The PDK used here is ASAP7 with modified .lib files: the timing, capacitance and power values were changed, while the .lef, .gds and wire RC files are unchanged. All results below are for the modified .lib, and differ from what the original PDK gives.

[config.mk]
export PLATFORM = asap7
export DESIGN_NAME = scs8hd_oai_deglitch
export DESIGN_NICKNAME = d
export VERILOG_FILES = /design/src/rtl/scs8hd_oai_pkg.sv /design/src/rtl/scs8hd_oai_filt_ch.sv /design/src/rtl/scs8hd_oai_deglitch.sv
export SDC_FILE = /design/constraint.sdc
export NUM_CORES = 1
export LEC_CHECK = 0
export BUFFER_PORTS_ARGS = -buffer_cell BUFx2_ASAP7_75t_R
export CORE_AREA = 1 1 5.1 5.3
export CORNER = WC
export DETAILED_ROUTE_END_ITERATION = 12
export DIE_AREA = 0 0 6.1 6.3
export PLACE_DENSITY = 0.5
export SLEW_MARGIN = 20
export SYNTH_ARGS = -nofsm -noshare
export SYNTH_HDL_FRONTEND = slang
export SYNTH_SLANG_ARGS = --single-unit
export WC_NLDM_LIB_FILES = /design/modified/asap7sc7p5t_AO_RVT_SS_nldm_211120.lib /design/modified/asap7sc7p5t_INVBUF_RVT_SS_nldm_220122.lib /design/modified/asap7sc7p5t_OA_RVT_SS_nldm_211120.lib /design/modified/asap7sc7p5t_SIMPLE_RVT_SS_nldm_211120.lib /design/modified/asap7sc7p5t_SEQ_RVT_SS_nldm_220123.lib
[constraint.sdc]
# times in ps, capacitances in fF
create_clock -name CLK -period 290 [get_ports CLK]
set_input_delay 58 -clock CLK [delete_from_list [all_inputs] [get_ports CLK]]
set_output_delay 58 -clock CLK [all_outputs]
set_load 2 [all_outputs]
[src/rtl/scs8hd_oai_pkg.sv]
// -----------------------------------------------------------------------------
// scs8hd_oai_pkg
// Shared helpers for the clocked OAI deglitch block.
//   OAI_MAX_W : widest OR/AND term group that oai_eval can evaluate
//   cnt_w()   : width of a stability counter that must hold 0..FILT-1
//   oai_eval(): !((|a[na-1:0]) & (&b[nb-1:0])) on zero-extended operands
// -----------------------------------------------------------------------------
package scs8hd_oai_pkg;

  // Callers pass zero-extended operands of this width, so NA and NB must not
  // exceed it.
  localparam int OAI_MAX_W = 64;

  // The counter only counts 0..FILT-1, but FILT+1 keeps FILT=1 at one bit.
  function automatic int cnt_w(input int filt);
    return (filt < 1) ? 1 : $clog2(filt + 1);
  endfunction

  // OR bits above na are masked to 0 and AND bits above nb are forced to 1,
  // so the zero-extension never affects the result.
  function automatic logic oai_eval(input logic [OAI_MAX_W-1:0] a,
                                    input logic [OAI_MAX_W-1:0] b,
                                    input int                   na,
                                    input int                   nb);
    logic [OAI_MAX_W-1:0] a_mask;
    logic [OAI_MAX_W-1:0] b_fill;
    a_mask = '0;
    b_fill = '0;
    for (int i = 0; i < OAI_MAX_W; i++) begin
      a_mask[i] = (i < na);
      b_fill[i] = (i >= nb);
    end
    return !((|(a & a_mask)) & (&(b | b_fill)));
  endfunction

endpackage

[src/rtl/scs8hd_oai_filt_ch.sv]
// -----------------------------------------------------------------------------
// scs8hd_oai_filt_ch
// One channel's stability filter. Y follows y_raw only after y_raw has
// differed from Y for FILT consecutive enabled cycles, with no match between.
// Ports:
//   clk    in  rising-edge clock
//   rst_n  in  synchronous active-low reset (y=1, chg=0, counter=0)
//   en     in  filter enable; 0 freezes the counter and y
//   y_raw  in  registered unfiltered OAI value for this channel
//   y      out filtered value
//   chg    out one-cycle pulse on the cycle y takes a new value
//   busy   out counter is non-zero (a mismatch is being timed)
// -----------------------------------------------------------------------------
module scs8hd_oai_filt_ch
  import scs8hd_oai_pkg::*;
#(
  parameter int FILT = 2
) (
  input  logic clk,
  input  logic rst_n,
  input  logic en,
  input  logic y_raw,
  output logic y,
  output logic chg,
  output logic busy
);

  localparam int                CNT_W    = cnt_w(FILT);
  localparam logic [CNT_W-1:0] CNT_LAST = CNT_W'(FILT - 1);

  logic [CNT_W-1:0] cnt;

  // NOTE: reset is tested inside the clocked block, so it is synchronous and
  // takes effect only at a rising edge; it wins over en and any pending count.
  always_ff @(posedge clk) begin
    if (!rst_n) begin
      cnt <= '0;
      y   <= 1'b1;
      chg <= 1'b0;
    end else begin
      chg <= 1'b0;
      if (en) begin
        if (y_raw == y) begin
          cnt <= '0;
        end else if (cnt == CNT_LAST) begin
          // FILT-th consecutive enabled mismatch: accept the new value.
          y   <= y_raw;
          cnt <= '0;
          chg <= 1'b1;
        end else begin
          cnt <= cnt + CNT_W'(1);
        end
      end
    end
  end

  assign busy = (cnt != '0);

endmodule

[src/rtl/scs8hd_oai_deglitch.sv]
// -----------------------------------------------------------------------------
// scs8hd_oai_deglitch
// CH independent clocked o41ai-style channels: Y_RAW[c] = !((|A_c) & (&B_c))
// registered every edge, then filtered so Y[c] moves only after the new value
// has held for FILT consecutive enabled cycles.
// Ports:
//   CLK     in   clock
//   RESETB  in   synchronous active-low reset
//   A       in   CH*NA OR inputs, channel c uses A[c*NA +: NA]
//   B       in   CH*NB AND inputs, channel c uses B[c*NB +: NB]
//   EN      in   filter enable (Y_RAW keeps sampling when low)
//   Y_RAW   out  registered unfiltered result per channel
//   Y       out  filtered result per channel
//   CHG     out  one-cycle pulse when Y[c] changes
//   BUSY    out  any channel has a mismatch count in progress
// -----------------------------------------------------------------------------
module scs8hd_oai_deglitch
  import scs8hd_oai_pkg::*;
#(
  parameter int NA   = 4,
  parameter int NB   = 1,
  parameter int CH   = 1,
  parameter int FILT = 2
) (
  input  logic           CLK,
  input  logic           RESETB,
  input  logic [CH*NA-1:0] A,
  input  logic [CH*NB-1:0] B,
  input  logic           EN,
  output logic [CH-1:0]  Y_RAW,
  output logic [CH-1:0]  Y,
  output logic [CH-1:0]  CHG,
  output logic           BUSY
);

  logic [CH-1:0] busy_ch;

  // Stage 1: raw OAI per channel, sampled every edge regardless of EN.
  // All-ones reset is the OAI value for all-zero inputs.
  // NOTE: state registers use non-blocking assignment so every channel sees
  // the pre-edge value of its neighbours and of the filter stage.
  always_ff @(posedge CLK) begin
    if (!RESETB) begin
      Y_RAW <= '1;
    end else begin
      for (int c = 0; c < CH; c++) begin
        Y_RAW[c] <= oai_eval(OAI_MAX_W'(A[c*NA +: NA]),
                             OAI_MAX_W'(B[c*NB +: NB]), NA, NB);
      end
    end
  end

  // Stage 2: one independent filter per channel.
  for (genvar c = 0; c < CH; c++) begin : g_ch
    scs8hd_oai_filt_ch #(
      .FILT (FILT)
    ) u_filt (
      .clk   (CLK),
      .rst_n (RESETB),
      .en    (EN),
      .y_raw (Y_RAW[c]),
      .y     (Y[c]),
      .chg   (CHG[c]),
      .busy  (busy_ch[c])
    );
  end

  assign BUSY = |busy_ch;

endmodule

[asap7_excerpts/config.mk]
# From asap7/config.mk (excerpt)
# The design's config.mk overrides what is set with ?=.
export DONT_USE_CELLS          = *x1p*_ASAP7* *xp*_ASAP7*
export DONT_USE_CELLS          += SDF* ICG*
export IO_PLACER_H             ?= M4
export IO_PLACER_V             ?= M5
export MIN_ROUTING_LAYER       ?= M2
export MIN_CLK_ROUTING_LAYER   ?= M4
export MAX_ROUTING_LAYER       ?= M7
[asap7_excerpts/tech.lef]
# From asap7/lef/asap7_tech_1x_201209.lef (excerpt)
LAYER M2
  TYPE ROUTING ;
  DIRECTION HORIZONTAL ;
  WIDTH 0.018 ;
  PITCH 0.045 0.036 ;
END M2
LAYER M3
  TYPE ROUTING ;
  DIRECTION VERTICAL ;
  PITCH 0.036 ;
  WIDTH 0.018 ;
END M3
LAYER M4
  TYPE ROUTING ;
  DIRECTION HORIZONTAL ;
  PITCH 0.048 ;
  WIDTH 0.024 ;
END M4
LAYER M5
  TYPE ROUTING ;
  DIRECTION VERTICAL ;
  PITCH 0.048 ;
  WIDTH 0.024 ;
END M5
LAYER M6
  TYPE ROUTING ;
  DIRECTION HORIZONTAL ;
  PITCH 0.064 ;
  WIDTH 0.032 ;
END M6
LAYER M7
  TYPE ROUTING ;
  DIRECTION VERTICAL ;
  PITCH 0.064 ;
  WIDTH 0.032 ;
  TYPE ROUTING ;
  DIRECTION VERTICAL ;
END M7
# From asap7/lef/asap7sc7p5t_28_R_1x_220121a.lef (excerpt)
SITE asap7sc7p5t
  CLASS CORE ;
  SIZE 0.054 BY 0.270 ;
END asap7sc7p5t
[asap7_excerpts/setRC.tcl]
# From asap7/setRC.tcl (excerpt)
# kohm/um and fF/um, for estimates until the routed wires are extracted.
set_layer_rc -layer M2 -resistance 4.62311E-02 -capacitance 1.84542E-01
set_layer_rc -layer M3 -resistance 3.63251E-02 -capacitance 1.53955E-01
set_layer_rc -layer M4 -resistance 2.03083E-02 -capacitance 1.89434E-01
set_layer_rc -layer M5 -resistance 1.93005E-02 -capacitance 1.71593E-01
set_layer_rc -layer M6 -resistance 1.18619E-02 -capacitance 1.76146E-01
set_layer_rc -layer M7 -resistance 1.25311E-02 -capacitance 1.47030E-01
set_wire_rc -signal -resistance 3.23151E-02 -capacitance 1.73323E-01
set_wire_rc -clock -resistance 5.13971E-02 -capacitance 1.44549E-01
[asap7_excerpts/modified/cells.lib]
/* modified .lib: these are not the original PDK's values */
/* An excerpt, not the whole library; the values are the modified ones that the flow read. Cells:
   for some kinds of gate, the type with the most total area after synthesis of run 1. It also
   covers part of the worst setup path after layout of run 1. Delay tables are given for some arcs
   of that path, cut to the rows and columns near its slews and loads. Further tables are examples,
   with their first few index points only. All files have the units and conditions of the first.
   Other cells, attributes and tables are omitted. */
/* /design/modified/asap7sc7p5t_AO_RVT_SS_nldm_211120.lib (modified) */
library (asap7sc7p5t_AO_RVT_SS_nldm_211120) {
  delay_model : table_lookup;
  capacitive_load_unit (1,ff);
  leakage_power_unit : "1pW";
  time_unit : "1ps";
  voltage_unit : "1V";
  input_threshold_pct_fall : 50;
  input_threshold_pct_rise : 50;
  nom_voltage : 0.63;
  output_threshold_pct_fall : 50;
  output_threshold_pct_rise : 50;
  slew_lower_threshold_pct_fall : 10;
  slew_lower_threshold_pct_rise : 10;
  slew_upper_threshold_pct_fall : 90;
  slew_upper_threshold_pct_rise : 90;
  lu_table_template (delay_template_7x7_x1) {
    variable_1 : input_net_transition;
    variable_2 : total_output_net_capacitance;
  }
  cell (AO21x1_ASAP7_75t_R) {
    area : 0.08748;
    leakage_power () {
      value : 1723.22;
    }
    pin (Y) {
      direction : output;
      function : "(A1 * A2) + (B)";
      max_capacitance : 46.08;
      timing () {
        related_pin : "A1";
        timing_sense : positive_unate;
        timing_type : combinational;
        cell_rise (delay_template_7x7_x1) {
          index_1 ("5, 10");
          index_2 ("0.72, 1.44, 2.88");
          values ( \
            "30.9083, 37.4854, 49.6029", \
            "32.49, 39.071, 51.1867" \
          );
        }
      }
    }
    pin (A1) {
      direction : input;
      capacitance : 0.478491;
      rise_capacitance : 0.478491;
      fall_capacitance : 0.471566;
    }
    pin (A2) {
      direction : input;
      capacitance : 0.491274;
      rise_capacitance : 0.491053;
      fall_capacitance : 0.491274;
    }
    pin (B) {
      direction : input;
      capacitance : 0.492101;
      rise_capacitance : 0.488567;
      fall_capacitance : 0.492101;
    }
  }
}
/* /design/modified/asap7sc7p5t_INVBUF_RVT_SS_nldm_220122.lib (modified) */
library (asap7sc7p5t_INVBUF_RVT_SS_nldm_211120) {
  lu_table_template (delay_template_7x7_x1) {
    variable_1 : input_net_transition;
    variable_2 : total_output_net_capacitance;
  }
  power_lut_template (power_template_7x7_x1) {
    variable_1 : input_transition_time;
    variable_2 : total_output_net_capacitance;
  }
  cell (BUFx3_ASAP7_75t_R) {
    area : 0.08748;
    pin (Y) {
      direction : output;
      function : "A";
      max_capacitance : 92.16;
      timing () {
        related_pin : "A";
        timing_sense : positive_unate;
        timing_type : combinational;
        cell_rise (delay_template_7x7_x1) {
          index_1 ("10, 20, 40, 80");
          index_2 ("1.44, 2.88");
          values ( \
            "23.8525, 27.6866", \
            "27.686, 31.4946", \
            "34.5256, 38.3781", \
            "44.4214, 48.4329" \
          );
        }
        cell_fall (delay_template_7x7_x1) {
          index_1 ("20, 40, 80");
          index_2 ("2.88, 5.76");
          values ( \
            "34.1458, 39.913", \
            "41.2114, 47.0003", \
            "52.347, 58.3894" \
          );
        }
      }
    }
    pin (A) {
      direction : input;
      capacitance : 0.552445;
      rise_capacitance : 0.552397;
      fall_capacitance : 0.552445;
    }
  }
  cell (INVx1_ASAP7_75t_R) {
    area : 0.04374;
    leakage_power () {
      value : 855.661;
    }
    pin (Y) {
      direction : output;
      function : "!A";
      max_capacitance : 46.08;
      timing () {
        related_pin : "A";
        timing_sense : negative_unate;
        timing_type : combinational;
        cell_rise (delay_template_7x7_x1) {
          index_1 ("5, 10, 20");
          index_2 ("0.72, 1.44");
          values ( \
            "12.0226, 17.6942", \
            "14.1637, 19.8744", \
            "18.4041, 24.2348" \
          );
        }
      }
      internal_power () {
        related_pin : "A";
        rise_power (power_template_7x7_x1) {
          index_1 ("5, 10, 20");
          index_2 ("0.72, 1.44, 2.88");
          values ( \
            "0.0901257, 0.091517, 0.0925061", \
            "0.0875493, 0.0895325, 0.0906983", \
            "0.0845973, 0.0859684, 0.0874294" \
          );
        }
      }
    }
    pin (A) {
      direction : input;
      capacitance : 0.422499;
      rise_capacitance : 0.422499;
      fall_capacitance : 0.422022;
    }
  }
}
/* /design/modified/asap7sc7p5t_SIMPLE_RVT_SS_nldm_211120.lib (modified) */
library (asap7sc7p5t_SIMPLE_RVT_SS_nldm_211120) {
  lu_table_template (delay_template_7x7_x1) {
    variable_1 : input_net_transition;
    variable_2 : total_output_net_capacitance;
  }
  power_lut_template (power_template_7x7_x1) {
    variable_1 : input_transition_time;
    variable_2 : total_output_net_capacitance;
  }
  cell (AND5x2_ASAP7_75t_R) {
    area : 0.2916;
    leakage_power () {
      value : 2684.27;
    }
    pin (Y) {
      direction : output;
      function : "(A * B * C * D * E)";
      max_capacitance : 368.64;
      timing () {
        related_pin : "A";
        timing_sense : positive_unate;
        timing_type : combinational;
        cell_rise (delay_template_7x7_x1) {
          index_1 ("5, 10, 20");
          index_2 ("5.76, 11.52");
          values ( \
            "118.96, 159.089", \
            "121.007, 161.085", \
            "125.594, 165.695" \
          );
        }
      }
      internal_power () {
        related_pin : "E";
        rise_power (power_template_7x7_x1) {
          index_1 ("5, 10");
          index_2 ("5.76, 11.52, 23.04");
          values ( \
            "0.135245, 0.139271, 0.141958", \
            "0.13437, 0.138407, 0.141102" \
          );
        }
      }
    }
    pin (A) {
      direction : input;
      capacitance : 1.0332;
      rise_capacitance : 1.03034;
      fall_capacitance : 1.0332;
    }
    pin (B) {
      direction : input;
      capacitance : 0.982464;
      rise_capacitance : 0.982464;
      fall_capacitance : 0.948192;
    }
    pin (C) {
      direction : input;
      capacitance : 1.01267;
      rise_capacitance : 1.01267;
      fall_capacitance : 0.977691;
    }
    pin (D) {
      direction : input;
      capacitance : 0.979003;
      rise_capacitance : 0.979003;
      fall_capacitance : 0.935908;
    }
    pin (E) {
      direction : input;
      capacitance : 0.963558;
      rise_capacitance : 0.963558;
      fall_capacitance : 0.921516;
    }
  }
  cell (NAND2x1_ASAP7_75t_R) {
    area : 0.08748;
    leakage_power () {
      value : 1591.04;
    }
    pin (Y) {
      direction : output;
      function : "(!A) + (!B)";
      max_capacitance : 46.08;
    }
    pin (A) {
      direction : input;
      capacitance : 0.712172;
      rise_capacitance : 0.712172;
      fall_capacitance : 0.687163;
    }
    pin (B) {
      direction : input;
      capacitance : 0.711822;
      rise_capacitance : 0.711751;
      fall_capacitance : 0.711822;
    }
  }
  cell (NAND2x2_ASAP7_75t_R) {
    area : 0.1458;
    pin (Y) {
      direction : output;
      function : "(!A) + (!B)";
      max_capacitance : 92.16;
      timing () {
        related_pin : "A";
        timing_sense : negative_unate;
        timing_type : combinational;
        cell_rise (delay_template_7x7_x1) {
          index_1 ("10, 20, 40");
          index_2 ("1.44, 2.88");
          values ( \
            "21.0506, 27.1916", \
            "25.5996, 31.6781", \
            "34.1766, 41.1853" \
          );
        }
      }
    }
    pin (A) {
      direction : input;
      capacitance : 1.37924;
      rise_capacitance : 1.37924;
      fall_capacitance : 1.33235;
    }
    pin (B) {
      direction : input;
      capacitance : 1.47143;
      rise_capacitance : 1.47143;
      fall_capacitance : 1.46965;
    }
  }
  cell (OR4x1_ASAP7_75t_R) {
    area : 0.10206;
    leakage_power () {
      value : 847.019;
    }
    pin (Y) {
      direction : output;
      function : "(A) + (B) + (C) + (D)";
      max_capacitance : 46.08;
      timing () {
        related_pin : "A";
        timing_sense : positive_unate;
        timing_type : combinational;
        cell_rise (delay_template_7x7_x1) {
          index_1 ("5, 10, 20");
          index_2 ("0.72, 1.44, 2.88");
          values ( \
            "36.1531, 45.3049, 62.8376", \
            "39.6676, 48.821, 66.4493", \
            "46.2986, 55.4711, 72.8956" \
          );
        }
      }
    }
    pin (A) {
      direction : input;
      capacitance : 0.515209;
      rise_capacitance : 0.515209;
      fall_capacitance : 0.512588;
    }
    pin (B) {
      direction : input;
      capacitance : 0.474188;
      rise_capacitance : 0.468237;
      fall_capacitance : 0.474188;
    }
    pin (C) {
      direction : input;
      capacitance : 0.470443;
      rise_capacitance : 0.463091;
      fall_capacitance : 0.470443;
    }
    pin (D) {
      direction : input;
      capacitance : 0.4882;
      rise_capacitance : 0.479221;
      fall_capacitance : 0.4882;
    }
  }
  cell (XOR2x1_ASAP7_75t_R) {
    area : 0.17496;
    leakage_power () {
      value : 4143.33;
    }
    pin (Y) {
      direction : output;
      function : "(A * !B) + (!A * B)";
      max_capacitance : 46.08;
      timing () {
        related_pin : "A";
        timing_sense : positive_unate;
        timing_type : combinational;
        when : "!B";
        cell_rise (delay_template_7x7_x1) {
          index_1 ("5, 10, 20");
          index_2 ("0.72, 1.44, 2.88");
          values ( \
            "28.9835, 34.857, 46.0649", \
            "31.0836, 36.9546, 48.1564", \
            "35.2884, 41.0896, 52.2485" \
          );
        }
      }
    }
    pin (A) {
      direction : input;
      capacitance : 1.21052;
      rise_capacitance : 1.21052;
      fall_capacitance : 1.19649;
    }
    pin (B) {
      direction : input;
      capacitance : 1.21713;
      rise_capacitance : 1.21713;
      fall_capacitance : 1.17723;
    }
  }
}
/* /design/modified/asap7sc7p5t_SEQ_RVT_SS_nldm_220123.lib (modified) */
library (asap7sc7p5t_SEQ_RVT_SS_nldm_220123) {
  lu_table_template (delay_template_7x7) {
    variable_1 : input_net_transition;
    variable_2 : total_output_net_capacitance;
  }
  power_lut_template (passive_power_template_7x1) {
    variable_1 : input_transition_time;
  }
  cell (DFFHQNx1_ASAP7_75t_R) {
    area : 0.2916;
    leakage_power () {
      value : 2518.59;
    }
    pin (QN) {
      direction : output;
      function : "IQN";
      max_capacitance : 46.08;
      timing () {
        related_pin : "CLK";
        timing_sense : non_unate;
        timing_type : rising_edge;
        cell_fall (delay_template_7x7) {
          index_1 ("10, 20");
          index_2 ("0.72, 1.44, 2.88");
          values ( \
            "71.4638, 79.8507, 93.0726", \
            "75.1188, 83.5057, 96.718" \
          );
        }
      }
    }
    pin (CLK) {
      direction : input;
      capacitance : 0.352844;
      rise_capacitance : 0.352788;
      fall_capacitance : 0.352844;
      internal_power () {
        when : "(!D * !QN)";
        fall_power (passive_power_template_7x1) {
          index_1 ("5, 10");
          values ( \
            "0.600232, 0.597435" \
          );
        }
      }
    }
    pin (D) {
      direction : input;
      capacitance : 0.414534;
      rise_capacitance : 0.414534;
      fall_capacitance : 0.409739;
    }
    ff (IQN,IQNN) {
      clocked_on : "CLK";
      next_state : "!D";
    }
  }
}
Results with the modified .lib:
Use of the excerpt's cells after synthesis of run 1

Instances and area:

| cell            | count | area (µm²) |
|---|---|---|
| DFFHQNx1        | 5     | 1.458 |
| AND5x2          | 1     | 0.292 |
| INVx1           | 5     | 0.219 |
| AO21x1          | 2     | 0.175 |
| XOR2x1          | 1     | 0.175 |
| OR4x1           | 1     | 0.102 |
| NAND2x1         | 1     | 0.087 |
| other types (7) | 10    | 0.889 |
| total           | 26    | 3.397 |

Worst setup path after layout of run 1, arc by arc

With extracted wires. A load is pins plus wire; the timer also models wire resistance, so a delay can differ from the table's value at that load.

Kind: flip-flop to output port
Launch clock arrival: 50.9 ps

Arcs:

| cell     | timing arc | edges      | input wire delay (ps) | input transition (ps) | fanout | output load (fF) | arc delay (ps) |
|---|---|---|---|---|---|---|---|
| DFFHQNx1 | CLK->QN    | rise->fall | 0.0                   | 16.1                  | 2      | 1.47             | 82.3 |
| BUFx3    | A->Y       | fall->fall | 0.1                   | 40.6                  | 4      | 3.28             | 42.1 |
| NAND2x2  | A->Y       | fall->rise | 0.3                   | 19.6                  | 1      | 0.56             | 21.7 |
| BUFx3    | A->Y       | rise->rise | 0.0                   | 32.3                  | 1      | 2.19             | 33.8 |

Arrival time: 231.4 ps
Data required time: 232.0 ps
Setup slack: 0.6 ps

Results with the modified .lib:
==> results of run 1 <==
[where the power goes]
group / switching [W] / internal, W
Sequential: 0.000000246 / 0.0000221
Clock: 0.00000560 / 0.00000719
Combinational: 0.00000222 / 0.00000252
[metrics by stage]
step	instances	utilization	area, µm²	setup WS, ps	power (W)
2_1_floorplan	26	-	3.40	0.0966	0.0000250
3_3_place_gp	69	0.320	5.25	-11.0	0.0000275
3_5_place_dp	69	0.320	5.25	-8.64	0.0000274
4_1_cts	74	0.342	5.61	-4.32	0.0000403
5_1_grt	74	0.348	5.70	-9.93	0.0000416
6_report	74	0.348	5.70	0.570	0.0000399
[registers in the layout (all words and copies together), names as in the netlist]
signal / count
Y_RAW: 1
g_ch.u_filt.chg: 1
g_ch.u_filt.cnt: 2
g_ch.u_filt.y: 1
[cell usage after synthesis]
cell | n | area share
AND5x2 | 1 | 0.086
NAND2x1 | 1 | 0.026
AND2x2 | 1 | 0.026
AND3x2 | 1 | 0.030
OR3x1 | 1 | 0.026
AND3x1 | 3 | 0.077
XOR2x1 | 1 | 0.052
AND5x1 | 1 | 0.034
AO21x1 | 2 | 0.052
INVx2 | 2 | 0.034
INVx1 | 5 | 0.064
OR4x1 | 1 | 0.030
AOI21x1 | 1 | 0.034
DFFHQNx1 | 5 | 0.43
[per-layer routing]
| metal | part of all wire | vias to the layer above | routed length (µm) |
|---|---|---|---|
| M2 | 0.26 | 126 | 17 |
| M7 | 0 | - | 0 |
| M3 | 0.50 | 18 | 33 |
| M5 | 0.14 | 0 | 9 |
| M6 | 0 | 0 | 0 |
| M1 | - | 120 | - |
| M4 | 0.076 | 10 | 5 |
[worst max-delay path by stage]
stage	start	endpoint	slack [ps]	cells after the start
after floorplan	Y_RAW	g_ch[0].u_filt.chg	0.1	2
after global placement	A[3]	Y_RAW	-11	4
after detailed placement	A[3]	Y_RAW	-9	4
after CTS	Y_RAW	g_ch[0].u_filt.chg	-4	2
after global routing	g_ch[0].u_filt.cnt[0]	BUSY	-10	3
final	g_ch[0].u_filt.cnt[0]	BUSY	0.6	3
[cell families after synthesis]
group / after synthesis / synth area share
xor gates and xnor gates: 1 / 0.0515
buffers and inverters: 7 / 0.0987
and+or+nand+nor: 10 / 0.335
DFF: 5 / 0.429
AOI/OAI and AO/OA: 3 / 0.0858
[final cells by class]
class                           instances  area (µm²)
Inverter                                7       0.335
Sequential cell                         5        1.46
Timing Repair Buffer                   14        1.11
Fill cell                              93        10.7
Clock inverter                          1      0.0437
Tap cell                               30       0.875
Clock buffer                            3       0.219
Multi-Input combinational cell         14        1.66
[what timing repair did]
item,4_1_cts,5_1_grt
endpoints found under the hold margin,0,0
pin swaps,2,2
setup buffers,1,0
setup endpoints to repair,3,4
resized for setup,1,3
==> impl_results.md, run 1 <==
* Status: finished, final reports clean
* Total negative slack at 0 ps
* Cells on worst reg2reg path at 3
* Skew final at roughly 2.6 ps
* Worst R2R End: g_ch[0].u_filt.cnt[1]
* Hold_buf cts at 0
* CTS tree: built
* Mapped Nets at 34
* Hold path cells at 2
* H-tree Lvls at 1
* IO Pins at 12
* Total track usage at 0.0266
* Most used cell, CP: BUFx3
* HPWL Detailed at around 55 µm
* Commonest non-fill, non-tap cell in the layout: BUFx2
* Nets@finish at 53
* Critical Path End Type: primary output
* Post-synthesis sequential area ratio at 0.429
* Final period util at 0.998
* Pwr per Cell Area at approximately 7000 nW/µm²
* Clock Root Buffer: BUFx2
* Max FO, Critical Path at 4
* Avg Inst Size Synth at 0.131 µm²
* Global route hottest layer: M3
* CTS clk-pin slew, worst paths at 18 ps
* GR Util M2 at 0.0361
* Die Y at around 6.3 µm
* Fmax achieved at about 3.5 GHz
* WL per Instance at 0.892 µm
* Ant diodes at 0
* Reg2reg start: Y_RAW
* Detailed Route Iter0 Violations at 5
* Crit path required time at approximately 230 ps
* Worst-skew pair later-pin latency at ~52 ps
* Crit path max-delay cell type: DFFHQNx1
* Hold Vio Cnt, Final at 0
* Max Buffers Root-to-Sink at 2
* Largest stage delay, worst path at about 82 ps
* Max Cap Viol at 0
* Arrival time at the worst endpoint at 231 ps
* WP buf/inv at 2
* M4 usage at 0.0195
* Pins Over Slew Limit at 0
* Commonest cells after routing, fill and taps aside: BUFx2 (11), INVx1 (6), BUFx3 (6)
* R2R Setup Slk at around 1.4 ps
* Worst hold margin at around 81 ps
* Site Rows at 15
* Layout cell share with drive strength beyond 1 at 0.523
* Grt ovf at 0
* Synth Instances at 26
* Drc violations at 0
* Crit path kind: reg2out
* Max_slew headroom at 0.766
* Synth Cell Area at 3.40 µm²
* Vias in the first global route at roughly 320
* Count of input and output buffers at 11
* Seq cells post-synth at 5
* Initial Utilization at 0.207
* Die footprint at between 30 and 40 µm²
* First-pass GRT wire length at between 100 and 150 µm
* Startpoint Class: flop
* Overall routed net length at around 66 µm
* Final setup violation count at 0
* CP delay by family, top: flip-flops
* Cell chain of the critical path: BUFx3 -> NAND2x2 -> BUFx3
* Static Leakage at 71.6 nW
* CTS buffer count at 3
* Antenna Violating Nets Remaining at 0
* Drt pass-1 iters at 2
* Drt via density at between 3 and 4
* GP Congestion at 0.458
* Largest net degree at the start of global routing at 8
* Worst hold start: RESETB
* Hold WC Path Type: in2reg
* Hold endpoint: g_ch[0].u_filt.cnt[1]
* Core area at about 16 µm²
* Routed via count at about 270
* M3 usage at 0.0504
* Number of distinct library cells after synthesis at 14
* Synth warn at 1
* Area Growth Syn to Fin at 67.8%
* Clock sinks at 5
* Unrepaired setup endpoints after global routing: true
* Post-layout minimum cycle time at a little under 300 ps
* Worst ir drop on vdd at 0.00175 V
* Die W at 6.10 µm
* Worst-Margin Slew at approximately 75 ps
(Power assumes the default switching activity.)
==> run 2: changes to the inputs <==
--- a/config.mk
+++ b/config.mk
@@ -14,5 +14,7 @@
 export SLEW_MARGIN = 20
 export SYNTH_ARGS = -nofsm -noshare
 export SYNTH_HDL_FRONTEND = slang
+export SYNTH_HIERARCHICAL = 1
+export SYNTH_MINIMUM_KEEP_SIZE = 0
 export SYNTH_SLANG_ARGS = --single-unit
 export WC_NLDM_LIB_FILES = /design/modified/asap7sc7p5t_AO_RVT_SS_nldm_211120.lib /design/modified/asap7sc7p5t_INVBUF_RVT_SS_nldm_220122.lib /design/modified/asap7sc7p5t_OA_RVT_SS_nldm_211120.lib /design/modified/asap7sc7p5t_SIMPLE_RVT_SS_nldm_211120.lib /design/modified/asap7sc7p5t_SEQ_RVT_SS_nldm_220123.lib
==> constraint.sdc (replaced) <==
# times in ps, capacitances in fF
create_clock -name CLK -period 290 [get_ports CLK]
set_input_delay 58 -clock CLK [delete_from_list [all_inputs] [get_ports CLK]]
set_output_delay 58 -clock CLK [all_outputs]
set_load 10 [all_outputs]
Results with the modified .lib:
==> impl_results.md, run 2 <==
* Clock Root Buffer: BUFx2
* Layout cell share with drive strength beyond 1 at 0.583
* Pwr per Cell Area at about 6800 nW/µm²
* First-pass GRT wire length at around 110 µm
* Commonest non-fill, non-tap cell in the layout: BUFx2
* Cell Area, Placed at about 5.5 µm²
* Avg Inst Size Synth at ~0.12 µm²
* Worst-Margin Slew at just over 80 ps
* Share of the synthesized area in the top cell type at 0.433
* Status: finished with violations
* Violated checks: negative setup slack
* Post-synth top cells: AND3x1 (5), DFFHQNx1 (5), INVx1 (5)
* Synth Cell Area at roughly 3.4 µm²
* Largest net degree at the start of global routing at 7
* Final setup margin at -2.13 ps
* Final period util at 1.01
* Skew final at about 1.9 ps
* Static Leakage at 87.8 nW
* Post-synthesis sequential area ratio at 0.433
* CTS buffer count at 3
* Critical Path End Type: primary output
* Max_slew headroom at 0.742
* Nets@finish at 57
* Routed wl M4 at roughly 9 µm
* Startpoint Class: flop
* Biggest register: g_ch.u_filt/cnt
* WL per Instance at roughly 0.8 µm
* Post-layout minimum cycle time at 292 ps
* Crit path kind: reg2out
* Ant diodes at 0
* Fmax achieved at 3.42 GHz
* Yosys top cell by area: DFFHQNx1
* Count of input and output buffers at 11
* Drc violations at 0
* Crit path max-delay cell type: DFFHQNx1
* Largest stage delay, worst path at 85 ps
* Dominant synthesized flop cell: DFFHQNx1
* Clock sinks at 5
* Worst-skew pair later-pin latency at 51 ps
* Max Cap Viol at 0
* Die Y at roughly 6.3 µm
* Synth area leaders: DFFHQNx1 (43%), AND3x1 (13%), INVx1 (6.5%)
* Grt ovf at 0
* Clock power share at 0.303
* Comb pwr share at 0.155
* Synth warn at 33
* Switching share of power at 0.217
* Fillers at 90
* Post-route cell area at about 6 µm²
* Die footprint at slightly below 40 µm²
* Switching power at roughly 0.0000090 W
* Synth Instances at 27
* Drt via density at around 3.7
* Unrepaired setup endpoints after global routing: true
* CTS tree: built
* Hold_buf cts at 0
* Max Buffers Root-to-Sink at 2
* Overall routed net length at 62 µm
* M2 wire length at 16 µm
* Largest register FFs at 2
* Seq cells post-synth at 5
* Worst ir drop on vdd at about 0.0022 V
* Core area at about 16 µm²
* Pins Over Slew Limit at 0
* Total track usage at 0.0237
* M3 WL at between 30 and 40 µm
* Initial Utilization at 0.205
* Arrival time at the worst endpoint at 234 ps
* Antenna Violating Nets Remaining at 0
* Site Rows at 15
* Routed via count at 286
* Mapped Nets at 35
* Detailed Route Iter0 Violations at 4
* H-tree Lvls at 1
* Total negative slack at -3.78 ps
* GP Congestion at ~0.46
* IO Pins at 12
* Core Util, Final at 0.368
* Reg power frac at 0.542
* Max FO, Critical Path at 3
* Hold WC Path Type: in2reg
* Vias in the first global route at 294
* Crit path required time at ~230 ps
* Number of distinct library cells after synthesis at 12
* Die W at slightly above 6 µm
* Hold Vio Cnt, Final at 0
* CTS clk-pin slew, worst paths at 16 ps
* Cell chain of the critical path: BUFx3 -> NAND2x2 -> BUFx6f
* Commonest cells after routing, fill and taps aside: BUFx2 (12), BUFx3 (7), DFFHQNx1 (5), AND3x1 (5), INVx1 (4)
* Drt pass-1 iters at 3
* Share of flip-flops with an asynchronous set or reset at 0
* Power Internal at approximately 0.000032 W
* Area Growth Syn to Fin at 79.2%
* Final setup violation count at 2
* HPWL Detailed at 55.1 µm
[run 2: cell count changes after synthesis, sizes merged]
cell	delta
NAND2	+1
OA21	+1
AOI21	-1
AND2	-1
OR3	-1
XOR2	-1
BUF	+1
OR5	+1
NAND3	+1
AND5	-2
AND3	+1
XNOR2	+1
[run 2: cells by family (layout without fill, tap and decap cells)]
logic type,Yosys count,after routing,synth area share
and+or+nand+nor,10,10,0.294
buffers and inverters,8,29,0.143
DFF,5,5,0.433
AOI/OAI and AO/OA,3,3,0.0823
xor gates and xnor gates,1,1,0.0476
[run 2: power groups by stage]
stage,clock network (W),registers [W],logic [W]
finish,0.0000125,0.0000224,0.00000641
global route,0.0000135,0.0000223,0.00000665
CTS,0.0000129,0.0000223,0.00000641
detailed placement,0,0.0000229,0.00000610
global placement,0,0.0000229,0.00000610
floorplan,0,0.0000230,0.00000339
[run 2: final timing paths]
check                                            from                    end  slack, ps  depth (start not counted)
worst max-delay path            g_ch[0].u_filt/cnt[1]                   BUSY         -2                          3
worst min-delay path                                B                  Y_RAW         22                          2
worst max register to register  g_ch[0].u_filt/cnt[1]       g_ch[0].u_filt/y         -2                          3
worst min register to register  g_ch[0].u_filt/cnt[0]  g_ch[0].u_filt/cnt[0]        154                          3
[run 2: area by class of cell]
cell class,instances,area (µm²),area share
Clock inverter,1,0.0437,0.00725
Timing Repair Buffer,18,1.56,0.258
Inverter,7,0.394,0.0652
Multi-Input combinational cell,14,1.49,0.246
Tap cell,30,0.875,0.145
Clock buffer,3,0.219,0.0362
Sequential cell,5,1.46,0.242
[run 2: through the flow]
stage                     setup slack [ps]  hold slack (ps)  std cells  power (W)
after floorplan                      -42.4             53.1         27  0.0000264
after detailed placement            -0.661             78.2         73  0.0000290
after CTS                            -4.30             20.8         77  0.0000416
final                                -2.13             21.7         78  0.0000413
after global routing                 -9.86             20.0         78  0.0000425
after global placement               -2.26             77.3         73  0.0000290
[run 2: routing by layer]
metal,GRT usage,vias to the layer above,share of wire
M1,-,128,-
M2,0.0297,131,0.26
M3,0.0423,20,0.50
M4,0.0218,7,0.15
M5,0.0250,0,0.081
M6,0,0,0
M7,0,-,0
[run 2: critical path, delay by kind of cell, from the launching register on]
family,cells,cell delay [ps]
buffers and inverters,2,75
DFF,1,85
and+or+nand+nor,1,21
[run 2: timing repair]
action	CTS	global route
setup endpoints to repair	4	5
pin swaps	1	1
gates resized for setup	6	1
setup buffers	0	1
==> run 3: changes to the inputs <==
--- a/config.mk
+++ b/config.mk
@@ -10,6 +10,7 @@
 export CORNER = WC
 export DETAILED_ROUTE_END_ITERATION = 12
 export DIE_AREA = 0 0 6.1 6.3
+export GPL_TIMING_DRIVEN = 0
 export PLACE_DENSITY = 0.5
 export SLEW_MARGIN = 20
 export SYNTH_ARGS = -nofsm -noshare
==> constraint.sdc (replaced) <==
# times in ps, capacitances in fF
create_clock -name CLK -period 290 [get_ports CLK]
set_input_delay 58 -clock CLK [delete_from_list [all_inputs] [get_ports CLK]]
set_output_delay 58 -clock CLK [all_outputs]
set_load 1 [all_outputs]
Results with the modified .lib:
==> impl_results.md, run 3 (synthesis results as in run 2) <==
* Status: finished with violations
* Violated checks: negative setup slack
* Crit path kind: reg2reg
* Pwr per Cell Area at around 7000 nW/µm²
* Ant diodes at 0
* Total track usage at 0.0279
* Arrival time at the worst endpoint at around 330 ps
* Area Growth Syn to Fin at 72.7%
* CTS clk-pin slew, worst paths at about 16 ps
* GP Congestion at between 0.4 and 0.5
* Critical Path End Type: flop
* Cell chain of the critical path: INVx2 -> AND3x1 -> AND3x1
* WP buf/inv at 1
* Largest stage delay, worst path at approximately 93 ps
* Worst-Margin Slew at 56.0 ps
* Worst hold start: B
* Final cell count without fillers at between 70 and 80
* H-tree Lvls at 1
* Final setup margin at -15.1 ps
* Hold endpoint: Y_RAW
* Reg2reg start: g_ch[0].u_filt/cnt[0]
* IO Pins at 12
* Worst-skew pair later-pin latency at between 50 and 60 ps
* CTS tree: built
* Pins Over Slew Limit at 0
* Commonest non-fill, non-tap cell in the layout: BUFx2
* Hold WC Path Type: in2reg
* Static Leakage at a little under 80 nW
* Unrepaired setup endpoints after global routing: true
* Vias in the first global route at ~330
* Overall routed net length at 71 µm
* Startpoint Class: flop
* Worst R2R End: g_ch[0].u_filt/chg
* Die W at a little over 6 µm
* Detailed Route Iter0 Violations at 8
* Max Cap Viol at 0
* Drc violations at 0
* Hold_buf cts at 0
* Largest net degree at the start of global routing at 8
* Grt ovf at 0
* R2R Setup Slk at -15 ps
* Largest register FFs at 2
* Drt pass-1 iters at 2
* Max FO, Critical Path at 4
* Drt via density at 3.79
* Nets@finish at 57
* First-pass GRT wire length at roughly 120 µm
* Site Rows at 15
* Final period util at 1.05
* WL per Instance at 0.910 µm
* Fmax achieved at ~3.3 GHz
* Skew final at between 3 and 4 ps
* Hold path cells at 2
* Cells on worst reg2reg path at 3
* Most used cell, CP: AND3x1
* Clock Root Buffer: BUFx2
* Core area at approximately 16 µm²
* Clock sinks at 5
* CP delay by family, top: simple AND/OR/NAND/NOR gates
* Routed via count at between 200 and 300
* Layout cell share with drive strength beyond 1 at 0.563
* Count of input and output buffers at 11
* Worst ir drop on vdd at between 0.0015 and 0.002 V
* Max Buffers Root-to-Sink at 2
* Initial Utilization at 0.205
* CTS buffer count at 3
* Die footprint at roughly 38 µm²
* Final setup violation count at 1
* Biggest register: g_ch.u_filt/cnt
* Hold Vio Cnt, Final at 0
* Crit path required time at 319 ps
* Tot Pwr at 0.0000402 W
* Max_slew headroom at 0.825
* Pre-CTS setup slack at -39.5 ps
* Crit path max-delay cell type: DFFHQNx1
* Fillers at just over 90
* Commonest cells after routing, fill and taps aside: BUFx2 (13), BUFx3 (8), DFFHQNx1 (5), AND3x1 (5)
* Post-layout minimum cycle time at 305 ps
* HPWL Detailed at approximately 52 µm
* Inst Count DP at slightly below 70
* Die Y at approximately 6.3 µm
* Antenna Violating Nets Remaining at 0
-- run 3: cell types whose count changed in the layout (fill, tap and decap cells not counted) --
cell	previous run	this run
BUFx2	12	13
BUFx3	7	8
BUFx6f	2	0
INVx2	3	4
INVx4	1	0
NAND2x1	1	2
NAND2x2	1	0
-- run 3: report_power, final --
part / switching (W) / internal [W]
combinational: 0.00000206 / 0.00000279
sequential: 0.000000239 / 0.0000221
clock: 0.00000570 / 0.00000719
-- run 3: worst max-delay path by stage --
stage / startpoint / end / slack, ps / cells past startpoint
final: g_ch[0].u_filt/cnt[0] / g_ch[0].u_filt/chg / -15 / 3
after global routing: g_ch[0].u_filt/cnt[0] / g_ch[0].u_filt/chg / -29 / 3
after CTS: g_ch[0].u_filt/cnt[0] / g_ch[0].u_filt/chg / -18 / 3
after detailed placement: RESETB / g_ch[0].u_filt/y / -39 / 5
after global placement: RESETB / g_ch[0].u_filt/y / -40 / 5
after floorplan: g_ch[0].u_filt/cnt[1] / g_ch[0].u_filt/y / -17 / 4
-- run 3: layout make-up --
type | count | area [µm²] | area share
Timing Repair Buffer | 18 | 1.43 | 0.246
Tap cell | 30 | 0.875 | 0.150
Clock buffer | 3 | 0.219 | 0.0376
Inverter | 7 | 0.365 | 0.0627
Multi-Input combinational cell | 14 | 1.43 | 0.246
Sequential cell | 5 | 1.46 | 0.251
Clock inverter | 1 | 0.0437 | 0.00752
-- run 3: metal layers --
metal  track usage  vias to the layer above  wire length (µm)
M4          0.0218                       10                 4
M2          0.0370                      141                19
M3          0.0513                       17                37
M1               -                      128                 -
M7               0                        -                 0
M5          0.0294                        0                 9
M6               0                        0                 0
-- run 3: what timing repair did --
action | CTS | global route
setup buffers | 4 | 3
pin swaps | 4 | 5
setup endpoints to repair | 2 | 4
resized for setup | 2 | 0
hold endpoints to repair | 0 | 0
-- run 3: metrics by stage --
stage | setup TNS (ps) | utilization | instance area (µm²) | hold WS (ps)
6_report | -15.1 | 0.355 | 5.82 | 22.1
4_1_cts | -34.9 | 0.348 | 5.70 | 21.0
3_3_place_gp | -69.4 | 0.308 | 5.06 | 78.0
5_1_grt | -39.5 | 0.355 | 5.82 | 20.5
3_5_place_dp | -66.4 | 0.308 | 5.06 | 78.1
2_1_floorplan | -29.6 | - | 3.38 | 53.1
